<file path="src/rtl/fetch_unit.sv">
// Instruction fetch unit: issues one outstanding instruction-memory read at a
// time, buffers returned words with their addresses in a small FIFO, and
// steers the external PC (increment after each fetch, load on redirect).
module fetch_unit #(
    parameter int unsigned DEPTH = 2
) (
    input  logic        clk,
    input  logic        rst,
    input  logic [15:0] pc_addr,
    output logic        pc_inc,
    output logic        pc_branch,
    output logic [15:0] pc_bra_add,
    output logic        mem_req,
    output logic [15:0] mem_addr,
    input  logic        mem_ack,
    input  logic [15:0] mem_data,
    input  logic        br_valid,
    input  logic [15:0] br_target,
    output logic        ins_valid,
    output logic [15:0] ins_data,
    output logic [15:0] ins_pc,
    input  logic        ins_ready
);

    localparam int unsigned PTR_W = $clog2(DEPTH);
    localparam int unsigned CNT_W = $clog2(DEPTH + 1);

    typedef enum logic [2:0] {
        S_IDLE,
        S_WAIT,
        S_UPD,
        S_DROP,
        S_REDIR
    } state_t;

    state_t             state;
    state_t             state_nxt;
    logic [15:0]        tgt_q;
    logic [CNT_W-1:0]   count;
    logic [PTR_W-1:0]   rd_ptr;
    logic [PTR_W-1:0]   wr_ptr;
    logic [15:0]        pc_mem   [DEPTH];
    logic [15:0]        data_mem [DEPTH];
    logic               push;
    logic               pop;
    logic               fetch_start;

    function automatic logic [PTR_W-1:0] ptr_inc(input logic [PTR_W-1:0] p);
        return (p == PTR_W'(DEPTH - 1)) ? '0 : p + PTR_W'(1);
    endfunction

    // A returning word is kept only if no redirect arrives with it.
    assign push        = (state == S_WAIT) && mem_ack && !br_valid;
    assign pop         = ins_valid && ins_ready;
    assign fetch_start = (state == S_IDLE) && (state_nxt == S_WAIT);

    // State register.
    always_ff @(posedge clk) begin
        if (rst) begin
            state <= S_IDLE;
        end else begin
            state <= state_nxt;
        end
    end

    // Next-state logic; a redirect during a read waits for that read to finish.
    always_comb begin
        state_nxt = state;
        case (state)
            S_IDLE: begin
                if (br_valid) begin
                    state_nxt = S_REDIR;
                end else if (count < CNT_W'(DEPTH)) begin
                    state_nxt = S_WAIT;
                end
            end
            S_WAIT: begin
                if (mem_ack) begin
                    state_nxt = br_valid ? S_REDIR : S_UPD;
                end else if (br_valid) begin
                    state_nxt = S_DROP;
                end
            end
            S_UPD:   state_nxt = br_valid ? S_REDIR : S_IDLE;
            S_DROP:  state_nxt = mem_ack ? S_REDIR : S_DROP;
            S_REDIR: state_nxt = br_valid ? S_REDIR : S_IDLE;
            default: state_nxt = S_IDLE;
        endcase
    end

    // Moore output decode.
    always_comb begin
        mem_req   = 1'b0;
        pc_inc    = 1'b0;
        pc_branch = 1'b0;
        case (state)
            S_WAIT, S_DROP: mem_req   = 1'b1;
            S_UPD:          pc_inc    = 1'b1;
            S_REDIR:        pc_branch = 1'b1;
            default:        ;
        endcase
    end

    assign pc_bra_add = tgt_q;

    // Redirect target capture; the latest pulse always wins.
    always_ff @(posedge clk) begin
        if (rst) begin
            tgt_q <= '0;
        end else if (br_valid) begin
            tgt_q <= br_target;
        end
    end

    // Read address is latched from the PC when a fetch is launched.
    always_ff @(posedge clk) begin
        if (rst) begin
            mem_addr <= '0;
        end else if (fetch_start) begin
            mem_addr <= pc_addr;
        end
    end

    // FIFO control; flush outranks push and pop.
    always_ff @(posedge clk) begin
        if (rst || br_valid) begin
            count  <= '0;
            rd_ptr <= '0;
            wr_ptr <= '0;
        end else begin
            if (push) begin
                wr_ptr <= ptr_inc(wr_ptr);
            end
            if (pop) begin
                rd_ptr <= ptr_inc(rd_ptr);
            end
            if (push && !pop) begin
                count <= count + CNT_W'(1);
            end else if (!push && pop) begin
                count <= count - CNT_W'(1);
            end
        end
    end

    // FIFO storage; never written while full, so the head slot is stable.
    always_ff @(posedge clk) begin
        if (!rst && push) begin
            pc_mem[wr_ptr]   <= mem_addr;
            data_mem[wr_ptr] <= mem_data;
        end
    end

    assign ins_valid = (count != '0);
    assign ins_data  = ins_valid ? data_mem[rd_ptr] : '0;
    assign ins_pc    = ins_valid ? pc_mem[rd_ptr]   : '0;

endmodule

</file>
<file path="config.mk">
export PLATFORM = ihp-sg13g2
export DESIGN_NAME = fetch_unit
export DESIGN_NICKNAME = d
export VERILOG_FILES = /design/src/rtl/fetch_unit.sv
export SDC_FILE = /design/constraint.sdc
export NUM_CORES = 1
export LEC_CHECK = 0
export ABC_AREA = 1
export BUFFER_PORTS_ARGS = -buffer_cell sg13g2_buf_4
export CORE_ASPECT_RATIO = 2
export CORE_MARGIN = 20
export CORE_UTILIZATION = 45
export DETAILED_ROUTE_END_ITERATION = 16
export PLACE_DENSITY = 0.76
export RECOVER_POWER = 50
export SKIP_LAST_GASP = 1
export SLEW_MARGIN = 20
export SYNTH_ARGS = -nofsm -noshare
export SYNTH_HDL_FRONTEND = slang
export SYNTH_SLANG_ARGS = --single-unit
</file>
<file path="constraint.sdc">
create_clock -name clk -period 1.6 [get_ports clk]
set_input_delay 0.32 -clock clk [delete_from_list [all_inputs] [get_ports clk]]
set_output_delay 0.32 -clock clk [all_outputs]
set_load 0.1 [all_outputs]
</file>
## After elaboration in Yosys (flattened, before gate mapping)

Memory sizes are Yosys's and may differ from the RTL's. A register that Yosys moved wholly into a read port is not among the register bits.
Index checks and enable logic that the tools add are counted.

| word-level totals | value |
|---|---|
| flip-flop bits (word level) | 39 |
| memory bits (writable) | 64 |
| input port bits | 53 |
| output and inout bits | 68 |
| logic and storage cells | 58 |
| memories kept | 2 |

| operators by class | value |
|---|---|
| add/subtract/negate cells | 4 |
| $lt $le $gt $ge | 1 |
| equality and inequality tests | 5 |
| muxes and demuxes | 23 |
| reduce and logical (&&, ||, !) cells | 17 |

Memory list:

| memory | depth | bits a word | rd ports | clocked after Yosys merged registers in | wr ports | line | RTL |
|---|---|---|---|---|---|---|---|
| data_mem | 2 | 16 | 1 | 1 | 1 | 43 | `logic [15:0] data_mem [DEPTH];` |
| pc_mem | 2 | 16 | 1 | 1 | 1 | 42 | `logic [15:0] pc_mem [DEPTH];` |

Operators by type and width:

| kind | count |
|---|---|
| 16-bit two-way mux | 2 |
| 3-bit two-way mux | 7 |
| 3-bit case mux with 4 select lines | 1 |
| 1-bit two-way mux | 11 |
| 1-bit logical AND | 7 |
| 3-bit by 1-bit equality test with 1-bit output, second input constant | 2 |
| 3-bit by 2-bit equality test with 1-bit output, second input constant | 2 |
| 1-bit logical NOT | 4 |
| 2-bit two-way mux | 2 |
| 2-bit nonzero test | 2 |
| 2-bit OR reduction | 2 |
| 3-bit equality test, second input constant | 1 |
| 3-bit logical NOT | 1 |
| 1-bit adder, second input constant | 2 |
| 2-bit by 1-bit adder with 2-bit output, second input constant | 1 |
| 2-bit < comparator, second input constant | 1 |
| 2-bit by 1-bit subtractor with 2-bit output, second input constant | 1 |
| 1-bit logical OR | 1 |

## Logic depth before layout (Yosys ltp)

Gate-level depths: netlist of run 1.

| logic depth | value |
|---|---|
| word-level depth | 7 |
| depth in mapped cells | 8 |
| gate-level depth less buffers | 7 |

## Worst setup path before layout of run 1

No wires, ideal clock.

| timing | value |
|---|---|
| path kind | register to output |
| start point | register count[1] |
| end point | output port ins_pc[10] |
| data arrival time | 1,519 ps |
| required time | 1,280 ps |
| path slack | -239 ps |
| cell stages (with the launch flop) | 6 |
| path buffers | 1 |
| cell sequence | dfrbpq_1 -> nor2_1 -> inv_1 -> buf_1 -> o21ai_1 -> a21oi_1 |

| between the ends | value |
|---|---|
| longest elaborated chain between the ends | 2 |

RTL lines:

| element | line | RTL |
|---|---|---|
| start, declared | 39 | `logic [CNT_W-1:0] count;` |
| start signal, assigned | 138 | `count <= count + CNT_W'(1);` |
| start signal, assigned | 140 | `count <= count - CNT_W'(1);` |
| 2-bit nonzero test | 153 | `assign ins_valid = (count != '0);` |
| net ins_valid | 19 | `output logic ins_valid,` |
| 16-bit two-way mux | 155 | `assign ins_pc = ins_valid ? pc_mem[rd_ptr] : '0;` |
| end, declared | 21 | `output logic [15:0] ins_pc,` |

The timed path passes the listed nets, and every way through them passes these cells.

==> results of run 1 <==
-- layout make-up --
| cell class | count | area, sq um | area share (%) |
|---|---|---|---|
| clock inverter | 8 | 43.5 | 0.354 |
| clock buffer | 17 | 749 | 6.09 |
| sequential | 104 | 5100 | 41.5 |
| multi-input combinational | 374 | 3170 | 25.7 |
| timing repair buffer | 184 | 2150 | 17.5 |
| tie | 104 | 755 | 6.14 |
| inverter | 62 | 339 | 2.76 |
-- worst max-delay path, cell delays in order, from the launching register on --
cell	delay, ps
dfrbpq_2	240
buf_8	110
buf_1	150
o21ai_1	100
a21oi_1	110
buf_4	200
-- metal layers --
layer	share of wire [%]	up-vias	GRT usage [%]
Metal1	-	2400	-
Metal3	42	61	11.6
Metal5	0.016	-	0
Metal2	56	1881	21.0
Metal4	1.3	2	0
-- cells in the mapped netlist (2+ instances only) --
cell type,n,area share [%]
nand2_1,135,11
dfrbpq_1,104,57
nand3_1,67,6.8
inv_1,61,3.7
a21oi_1,53,5.4
o21ai_1,53,5.4
nor2_1,35,2.9
buf_1,25,2.0
nor3_1,20,2.0
buf_2,8,0.81
buf_4,6,0.98
nor2_2,3,0.37
nand2_2,2,0.24
nor2b_1,2,0.20
-- worst min path at each step --
| stage | from | to | slack [ps] | cells past startpoint |
|---|---|---|---|---|
| after floorplan | rd_ptr | flip-flop | 260 | 1 |
| after global routing | br_target[8] | pc_bra_add[8] | 170 | 3 |
| after detailed placement | data_mem[1][14] | data_mem[1][14] | 280 | 2 |
| after CTS | br_target[2] | pc_bra_add[2] | 170 | 3 |
| after global placement | rd_ptr | rd_ptr | 270 | 1 |
| final | br_target[0] | pc_bra_add[0] | 190 | 3 |
-- state kept, by name, summed over array words and instances, names as in the netlist, named ones only --
name	count
pc_bra_add	16
state	3
count	2
data_mem	32
pc_mem	32
wr_ptr	1
rd_ptr	1
mem_addr	16
-- power by group through the flow --
stage	Sequential [W]	Clock [W]	Combinational, W
after floorplan	0.00421	0	0.000249
after global placement	0.00402	0	0.000686
after detailed placement	0.00403	0	0.000701
after CTS	0.00400	0.00230	0.000704
after global routing	0.00401	0.00238	0.000713
final	0.00400	0.00226	0.000657
-- cell families (layout without fill, tap and decap cells) --
kind of cell / count (synthesis) / after routing / synth area share (%)
compound gates: 107 / 107 / 10.9
buf+inv: 102 / 271 / 7.90
flops: 104 / 104 / 57.2
other cells: 1 / 104 / 0.0815
simple gates: 267 / 267 / 23.9
-- through the flow --
step           hold WS (ps)  cells  total power, W  utilization [%]  setup slack, ps
6_report                188    853         0.00691             64.5             79.1
5_1_grt                 169    853         0.00711             64.5            0.959
4_1_cts                 169    853         0.00700             65.3            0.794
3_5_place_dp            278    828         0.00473             60.9              133
3_3_place_gp            274    828         0.00471             60.9              181
2_1_floorplan           263    684         0.00446                -             17.3
==> flow_metrics.env, run 1 <==
export IMPL_drt_first_pass_iters=4
export IMPL_antenna_found_initial=0
export IMPL_taps=0
export IMPL_netSwitchingFraction_pct=19.3
export IMPL_grt_ovfl_total=0
export IMPL_synth_seq_cells=104
export IMPL_ctsResizeCount=6
export IMPL_synthesis_area_sq_um=8910
export IMPL_h_tree_depth=4
export IMPL_crit_arrival_ps=1200
export IMPL_netlist_cell_type_count=21
export IMPL_die_w_um=139
export IMPL_cts_buffers=17
export IMPL_grt_pass1_wl_um=29100
export IMPL_area_growth_pct=38.1
export IMPL_cp_required_ps=1280
export IMPL_drv_fanout=1
export IMPL_status="complete, but fails checks"
export IMPL_grt_max_degree=17
export IMPL_vias=4344
export IMPL_critPathCapture="ins_data[2]"
export IMPL_fin_setup_tns_ps=0
export IMPL_synth_cells=581
export IMPL_rr_startpoint="state[0]"
export IMPL_relSlewSlack_pct=81.7
export IMPL_clock_fmax_ghz=0.658
export IMPL_tightest_slew_ps=459
export IMPL_core_sq_um=19100
export IMPL_hold_path_class="input pin to flip-flop"
export IMPL_p_comb_share_pct=9.5
export IMPL_crit_fanout=8
export IMPL_avgSynthCellArea_sq_um=15.3
export IMPL_rows=51
export IMPL_routed_via_density=5.09
export IMPL_drv_cap=0
export IMPL_p_leak_nw=501
export IMPL_cts_tree="done"
export IMPL_post_drt_wl_per_cell_um=21.9
export IMPL_dieHeight_um=239
export IMPL_clk_latency_ps=300
export IMPL_grt_setup_unrepaired="no"
export IMPL_pwr_share_clk_pct=32.7
export IMPL_diodes=0
export IMPL_drc_errors=0
export IMPL_postCtsSetupBuffers=0
export IMPL_postPlaceCellArea_sq_um=11600
export IMPL_dieArea_sq_um=33300
export IMPL_drtIter0Drc=210
export IMPL_powerDensity_nw_per_um2=562
export IMPL_routed_wl_um=18700
export IMPL_io_pins=121
export IMPL_setup_violations=0
export IMPL_stdcell_area_sq_um=12300
export IMPL_nets=900
export IMPL_rrSetupSlack_ps=240
export IMPL_slew_violations=0
export IMPL_mostFrequentLayoutCells="nand2_1 (136), tiehi (104), dfrbpq_1 (102)"
export IMPL_cts_sinks=104
export IMPL_metal2_length_um=10600
export IMPL_grt_use_total_pct=7.87
export IMPL_crit_path_start_kind="flip-flop"
export IMPL_clock_skew_ps=3.82
export IMPL_wl_metal4_um=247
export IMPL_fin_crit_ps=1520
export IMPL_num_fill_cells=996
export IMPL_synth_yosys_warnings=1
export IMPL_crit_type="flip-flop to output port"
export IMPL_crit_path_end_kind="output port"
export IMPL_port_buffer_count=120
export IMPL_start_util_pct=46.7
export IMPL_final_common_cell="nand2_1"
export IMPL_place_congestion=0.581
export IMPL_wl_metal3_um=7880
export IMPL_violations="max-fanout violations"
export IMPL_min_period_over_period_pct=95.1
export IMPL_intPower_w=0.00558
export IMPL_pwr_share_seq_pct=57.8
export IMPL_yosysSeqAreaShare_pct=57.2
export IMPL_hold_viol=0
export IMPL_grt_pass1_vias=4393
export IMPL_ant_nets=0
export IMPL_drive_gt1_share_pct=15.7
export IMPL_clockRootBuffer="buf_8"
export IMPL_vdd_drop_max_mv=6.20
export IMPL_max_clock_path_buffers=2
export IMPL_ff2ff_path_depth=9
export IMPL_r2r_end="pc_mem[1][0]"
export IMPL_synthFlopType="dfrbpq_1"
export IMPL_dp_hpwl_um=15400
export IMPL_p_sw_w=0.00133
export IMPL_path_clk_slew_ps=30
export IMPL_cts_hold_buf=0
No activity file was read; power rests on OpenSTA's default activity.
==> run 2, diff against run 1 <==
--- a/config.mk
+++ b/config.mk
@@ -11,7 +11,7 @@
 export CORE_MARGIN = 20
 export CORE_UTILIZATION = 45
 export DETAILED_ROUTE_END_ITERATION = 16
-export PLACE_DENSITY = 0.76
+export PLACE_DENSITY = 0.71
 export RECOVER_POWER = 50
 export SKIP_LAST_GASP = 1
 export SLEW_MARGIN = 20
==> run 2 against run 1 <==
  * The run still ends with max-fanout violations unresolved
  * Worst hold slack gained 1.1 ps
  * Critical path depth grew 1
  * Count of clock-buffer cells in the layout unchanged
  * Sequential power about the same
  * Combinational power up 7.5%
  * Largest power group unchanged
==> flow_metrics.env, run 2 (synthesis results as in run 1) <==
export IMPL_status="complete, but fails checks"
export IMPL_violations="max-fanout violations"
export IMPL_pwr_share_seq_pct=57.4
export IMPL_final_seq_area_sq_um=5090
export IMPL_setup_violations=0
export IMPL_fin_cells=860
export IMPL_relSlewSlack_pct=91.2
export IMPL_rows=51
export IMPL_post_drt_wl_per_cell_um=22.0
export IMPL_drv_fanout=1
export IMPL_port_buffer_count=120
export IMPL_drive_gt1_share_pct=18.8
export IMPL_place_congestion=0.582
export IMPL_antenna_found_initial=0
export IMPL_reg_top3="data_mem x32, pc_mem x32"
export IMPL_cp_required_ps=1280
export IMPL_stdcell_area_sq_um=12600
export IMPL_grt_pass1_vias=4514
export IMPL_fin_hold_ws_ps=189
export IMPL_routed_via_density=5.07
export IMPL_crit_arrival_ps=1210
export IMPL_taps=0
export IMPL_cts_sinks=104
export IMPL_vias=4362
export IMPL_cts_tree="done"
export IMPL_hold_path_class="input pin to flip-flop"
export IMPL_routed_wl_um=18900
export IMPL_crit_fanout=7
export IMPL_powerDensity_nw_per_um2=553
export IMPL_drt_first_pass_iters=5
export IMPL_crit_path_start_kind="flip-flop"
export IMPL_crit_path_end_kind="output port"
export IMPL_mostFrequentLayoutCells="nand2_1 (135), dfrbpq_1 (104), tiehi (104)"
export IMPL_io_pins=121
export IMPL_dp_hpwl_um=15500
export IMPL_clock_skew_ps=4.28
export IMPL_clockRootBuffer="buf_8"
export IMPL_die_w_um=139
export IMPL_area_growth_pct=41.4
export IMPL_crit_type="flip-flop to output port"
export IMPL_fin_crit_ps=1530
export IMPL_min_period_over_period_pct=95.9
export IMPL_nets=907
export IMPL_pwr_share_clk_pct=32.5
export IMPL_dieArea_sq_um=33300
export IMPL_ant_nets=0
export IMPL_drc_errors=0
export IMPL_grt_ovfl_total=0
export IMPL_h_tree_depth=4
export IMPL_drv_cap=0
export IMPL_dp_cells=831
export IMPL_clock_fmax_ghz=0.652
export IMPL_tightest_slew_ps=220
export IMPL_path_clk_slew_ps=30
export IMPL_netSwitchingFraction_pct=19.3
export IMPL_num_fill_cells=956
export IMPL_dieHeight_um=239
export IMPL_start_util_pct=46.7
export IMPL_intPower_w=0.00562
export IMPL_grt_pass1_wl_um=30200
export IMPL_grt_max_degree=17
export IMPL_grt_use_total_pct=8.14
export IMPL_p_sw_w=0.00134
export IMPL_hold_viol=0
export IMPL_cts_buffers=17
export IMPL_drtIter0Drc=172
export IMPL_clk_latency_ps=300
export IMPL_core_sq_um=19100
export IMPL_final_common_cell="nand2_1"
export IMPL_p_comb_share_pct=10.1
export IMPL_diodes=0
export IMPL_fin_total_pwr_w=0.00697
export IMPL_vdd_drop_max_mv=5.47
export IMPL_multiInputGateArea_sq_um=3180
export IMPL_postPlaceCellArea_sq_um=11600
export IMPL_cts_hold_buf=0
export IMPL_p_leak_nw=495
export IMPL_slew_violations=0
export IMPL_max_clock_path_buffers=2
==> run 2: cell count changes in the layout (fill, tap and decap cells not counted) <==
cell | previous run | this run
buf_4 | 69 | 103
buf_1 | 87 | 67
buf_2 | 10 | 3
dfrbpq_1 | 102 | 104
dfrbpq_2 | 2 | 0
a21oi_1 | 41 | 40
a21oi_2 | 12 | 13
inv_1 | 69 | 68
inv_2 | 1 | 2
nand2_1 | 136 | 135
nand2_2 | 1 | 2
==> run 2: per-stage QoR <==
step | util (%) | setup slack (ps) | setup TNS [ps]
final | 66.1 | 65.3 | 0
after global routing | 66.1 | -24.5 | -184
after CTS | 65.2 | 5.75 | 0
after detailed placement | 60.9 | 83.5 | 0
after global placement | 60.9 | 161 | 0
after floorplan | - | 17.3 | 0
==> run 2: layer usage <==
layer   part of all wire [%]  global-route usage [%]  wire, um
Metal4                   2.2                       0       412
Metal2                    56                    22.0     10700
Metal5                     0                       0         0
Metal3                    41                    11.8      7820
==> run 2: final cells by class <==
type                    count  share of cell area, %
multi-input cells         374                   25.2
inverters                  62                   2.71
tie cells                 104                   5.99
repair buffers            191                   19.3
flip-flops and latches    104                   40.5
clock buffers              17                   5.95
clock inverters             8                  0.346
==> run 2: repair_timing <==
| item | CTS | global route |
|---|---|---|
| resized for setup | 3 | 20 |
| endpoints found under the setup margin | 24 | 25 |
| setup buffers | 0 | 4 |
==> run 2: path summary, 6_finish.rpt <==
path | startpoint | endpoint | slack, ps | depth (start not counted)
worst min register to register | pc_mem[1][7] | pc_mem[1][7] | 290 | 2
worst max-delay path | count[1] | ins_data[1] | 70 | 6
worst max register to register | state[0] | data_mem[0][10] | 170 | 8
worst min-delay path | br_target[8] | pc_bra_add[8] | 190 | 3
==> run 2: worst max-delay path: stages, from the launching register on <==
cell	delay, ps
dfrbpq_1	230
nor2_2	80
inv_2	90
buf_1	160
o21ai_1	60
a21oi_1	100
buf_4	200
==> run 2: power by group through the flow <==
stage,Combinational (W),Clock [W],Sequential (W)
floorplan,0.000249,0,0.00421
global placement,0.000686,0,0.00402
detailed placement,0.000702,0,0.00403
CTS,0.000706,0.00231,0.00400
global route,0.000765,0.00240,0.00401
finish,0.000706,0.00227,0.00400
==> run 3, diff against run 2 <==
--- a/config.mk
+++ b/config.mk
@@ -6,11 +6,12 @@
 export NUM_CORES = 1
 export LEC_CHECK = 0
 export ABC_AREA = 1
-export BUFFER_PORTS_ARGS = -buffer_cell sg13g2_buf_4
+export BUFFER_PORTS_ARGS = -buffer_cell sg13g2_buf_2
 export CORE_ASPECT_RATIO = 2
 export CORE_MARGIN = 20
 export CORE_UTILIZATION = 45
 export DETAILED_ROUTE_END_ITERATION = 16
+export GPL_TIMING_DRIVEN = 0
 export PLACE_DENSITY = 0.71
 export RECOVER_POWER = 50
 export SKIP_LAST_GASP = 1
==> run 3 against run 2 <==
  * The flow still finishes with violations (max-fanout violations)
  * First-iteration DRC count grew 42%
  * Clock skew is 5.3 ps higher
  * Die area is the same
  * Setup slack improved by 21 ps
  * Global-route usage up 0.88 points
  * Via count rose by 7.8%
  * Critical path type unchanged
==> flow_metrics.env, run 3 (synthesis results as in run 1) <==
export IMPL_r2r_end="data_mem[1][14]"
export IMPL_status="complete, but fails checks"
export IMPL_crit_type="flip-flop to output port"
export IMPL_setup_violations=0
export IMPL_routed_wl_um=21500
export IMPL_clk_latency_ps=300
export IMPL_drive_gt1_share_pct=18.2
export IMPL_hold_viol=0
export IMPL_p_leak_nw=499
export IMPL_slew_violations=0
export IMPL_fin_hold_ws_ps=185
export IMPL_vdd_drop_max_mv=5.02
export IMPL_area_growth_pct=38.5
export IMPL_cp_required_ps=1280
export IMPL_num_fill_cells=1010
export IMPL_grt_pass1_wl_um=32800
export IMPL_cts_tree="done"
export IMPL_crit_path_end_kind="output port"
export IMPL_place_congestion=0.585
export IMPL_postPlaceCellArea_sq_um=11100
export IMPL_fin_cells=869
export IMPL_dieHeight_um=239
export IMPL_drt_first_pass_iters=4
export IMPL_crit_arrival_ps=1190
export IMPL_stdcell_area_sq_um=12300
export IMPL_drv_cap=0
export IMPL_routed_via_density=5.41
export IMPL_start_util_pct=46.7
export IMPL_rrSetupSlack_ps=150
export IMPL_fin_crit_ps=1510
export IMPL_clock_fmax_ghz=0.661
export IMPL_cts_sinks=104
export IMPL_path_clk_slew_ps=30
export IMPL_grt_setup_unrepaired="yes"
export IMPL_final_common_cell="nand2_1"
export IMPL_vias=4702
export IMPL_h_tree_depth=4
export IMPL_rows=51
export IMPL_grt_ovfl_total=0
export IMPL_hold_path_class="input pin to flip-flop"
export IMPL_relSlewSlack_pct=81.7
export IMPL_antenna_found_initial=0
export IMPL_clock_skew_ps=9.54
export IMPL_mostFrequentLayoutCells="nand2_1 (135), tiehi (104), dfrbpq_1 (102)"
export IMPL_powerDensity_nw_per_um2=560
export IMPL_setup_slack_ps=86.3
export IMPL_min_period_over_period_pct=94.6
export IMPL_drtIter0Drc=245
export IMPL_port_buffer_count=119
export IMPL_crit_fanout=8
export IMPL_dp_hpwl_um=17700
export IMPL_nets=916
export IMPL_die_w_um=139
export IMPL_violations="max-fanout violations"
export IMPL_critPathCapture="ins_data[10]"
export IMPL_ff2ff_path_depth=10
export IMPL_dp_slack_ps=-415
export IMPL_dp_cells=842
export IMPL_drv_fanout=1
export IMPL_crit_path_start_kind="flip-flop"
export IMPL_io_pins=121
export IMPL_reg_top3="data_mem x32, pc_mem x32"
export IMPL_max_clock_path_buffers=2
export IMPL_cts_hold_buf=0
export IMPL_grt_max_degree=17
export IMPL_tightest_slew_ps=458
export IMPL_ant_nets=0
export IMPL_post_drt_wl_per_cell_um=24.7
export IMPL_drc_errors=0
export IMPL_grt_use_total_pct=9.02
export IMPL_rr_startpoint="state[0]"
export IMPL_clockRootBuffer="buf_8"
export IMPL_diodes=0
export IMPL_grt_pass1_vias=4674
export IMPL_worstHoldPathCells=3
export IMPL_taps=0
export IMPL_hold_start="br_target[5]"
export IMPL_dieArea_sq_um=33300
export IMPL_core_sq_um=19100
export IMPL_cts_buffers=17
[run 3: changes by cell type in the layout (fill, tap and decap cells not counted), sizes merged]
cell,change
buf,+9
[run 3: stage by stage]
stage / util [%] / TNS [ps] / power [W]
floorplan: - / 0 / 0.00446
global placement: 56.6 / 0 / 0.00463
detailed placement: 58.1 / -16750 / 0.00468
CTS: 64.4 / -3.93 / 0.00695
global route: 64.7 / -18.4 / 0.00711
finish: 64.7 / 0 / 0.00691
[run 3: layout make-up]
type	instances	area, sq um	share of cell area (%)
sequential	104	5100	41.3
timing repair buffer	161	1780	14.4
clock inverter	8	43.5	0.353
buffer	39	365	2.96
clock buffer	17	749	6.07
multi-input combinational	374	3200	26.0
inverter	62	345	2.79
tie	104	755	6.12
[run 3: report_power, final]
part	total (W)	internal [W]	switching, W
Combinational	0.000655	0.000165	0.000490
Sequential	0.00399	0.00388	0.000109
Clock	0.00226	0.00151	0.000751
Total	0.00691	0.00556	0.00135
[run 3: how the worst min path moves through the flow]
stage                      to
6_report        pc_bra_add[5]
5_1_grt         pc_bra_add[5]
4_1_cts         pc_bra_add[5]
3_5_place_dp   data_mem[1][9]
3_3_place_gp        flip-flop
2_1_floorplan       flip-flop
[run 3: critical path: stages, from the launching register on]
cell and delay, ps:
dfrbpq_2 220, buf_8 100, buf_2 110, buf_4 130, o21ai_1 80, a21oi_1 110, buf_8 140
[run 3: metal layers]
| metal | share of wire (%) | wire length [um] | global-route usage (%) |
|---|---|---|---|
| Metal2 | 57 | 12200 | 25.6 |
| Metal3 | 38 | 8060 | 11.8 |
| Metal4 | 5.8 | 1250 | 0.427 |
| Metal5 | 0 | 0 | 0 |
[run 3: repair_timing]
item / in CTS / in global routing
setup buffers: 1 / 2
gates resized for setup: 74 / 25
endpoints found under the setup margin: 64 / 68
pin swaps: 1 / 1
gates cloned: 0 / 0
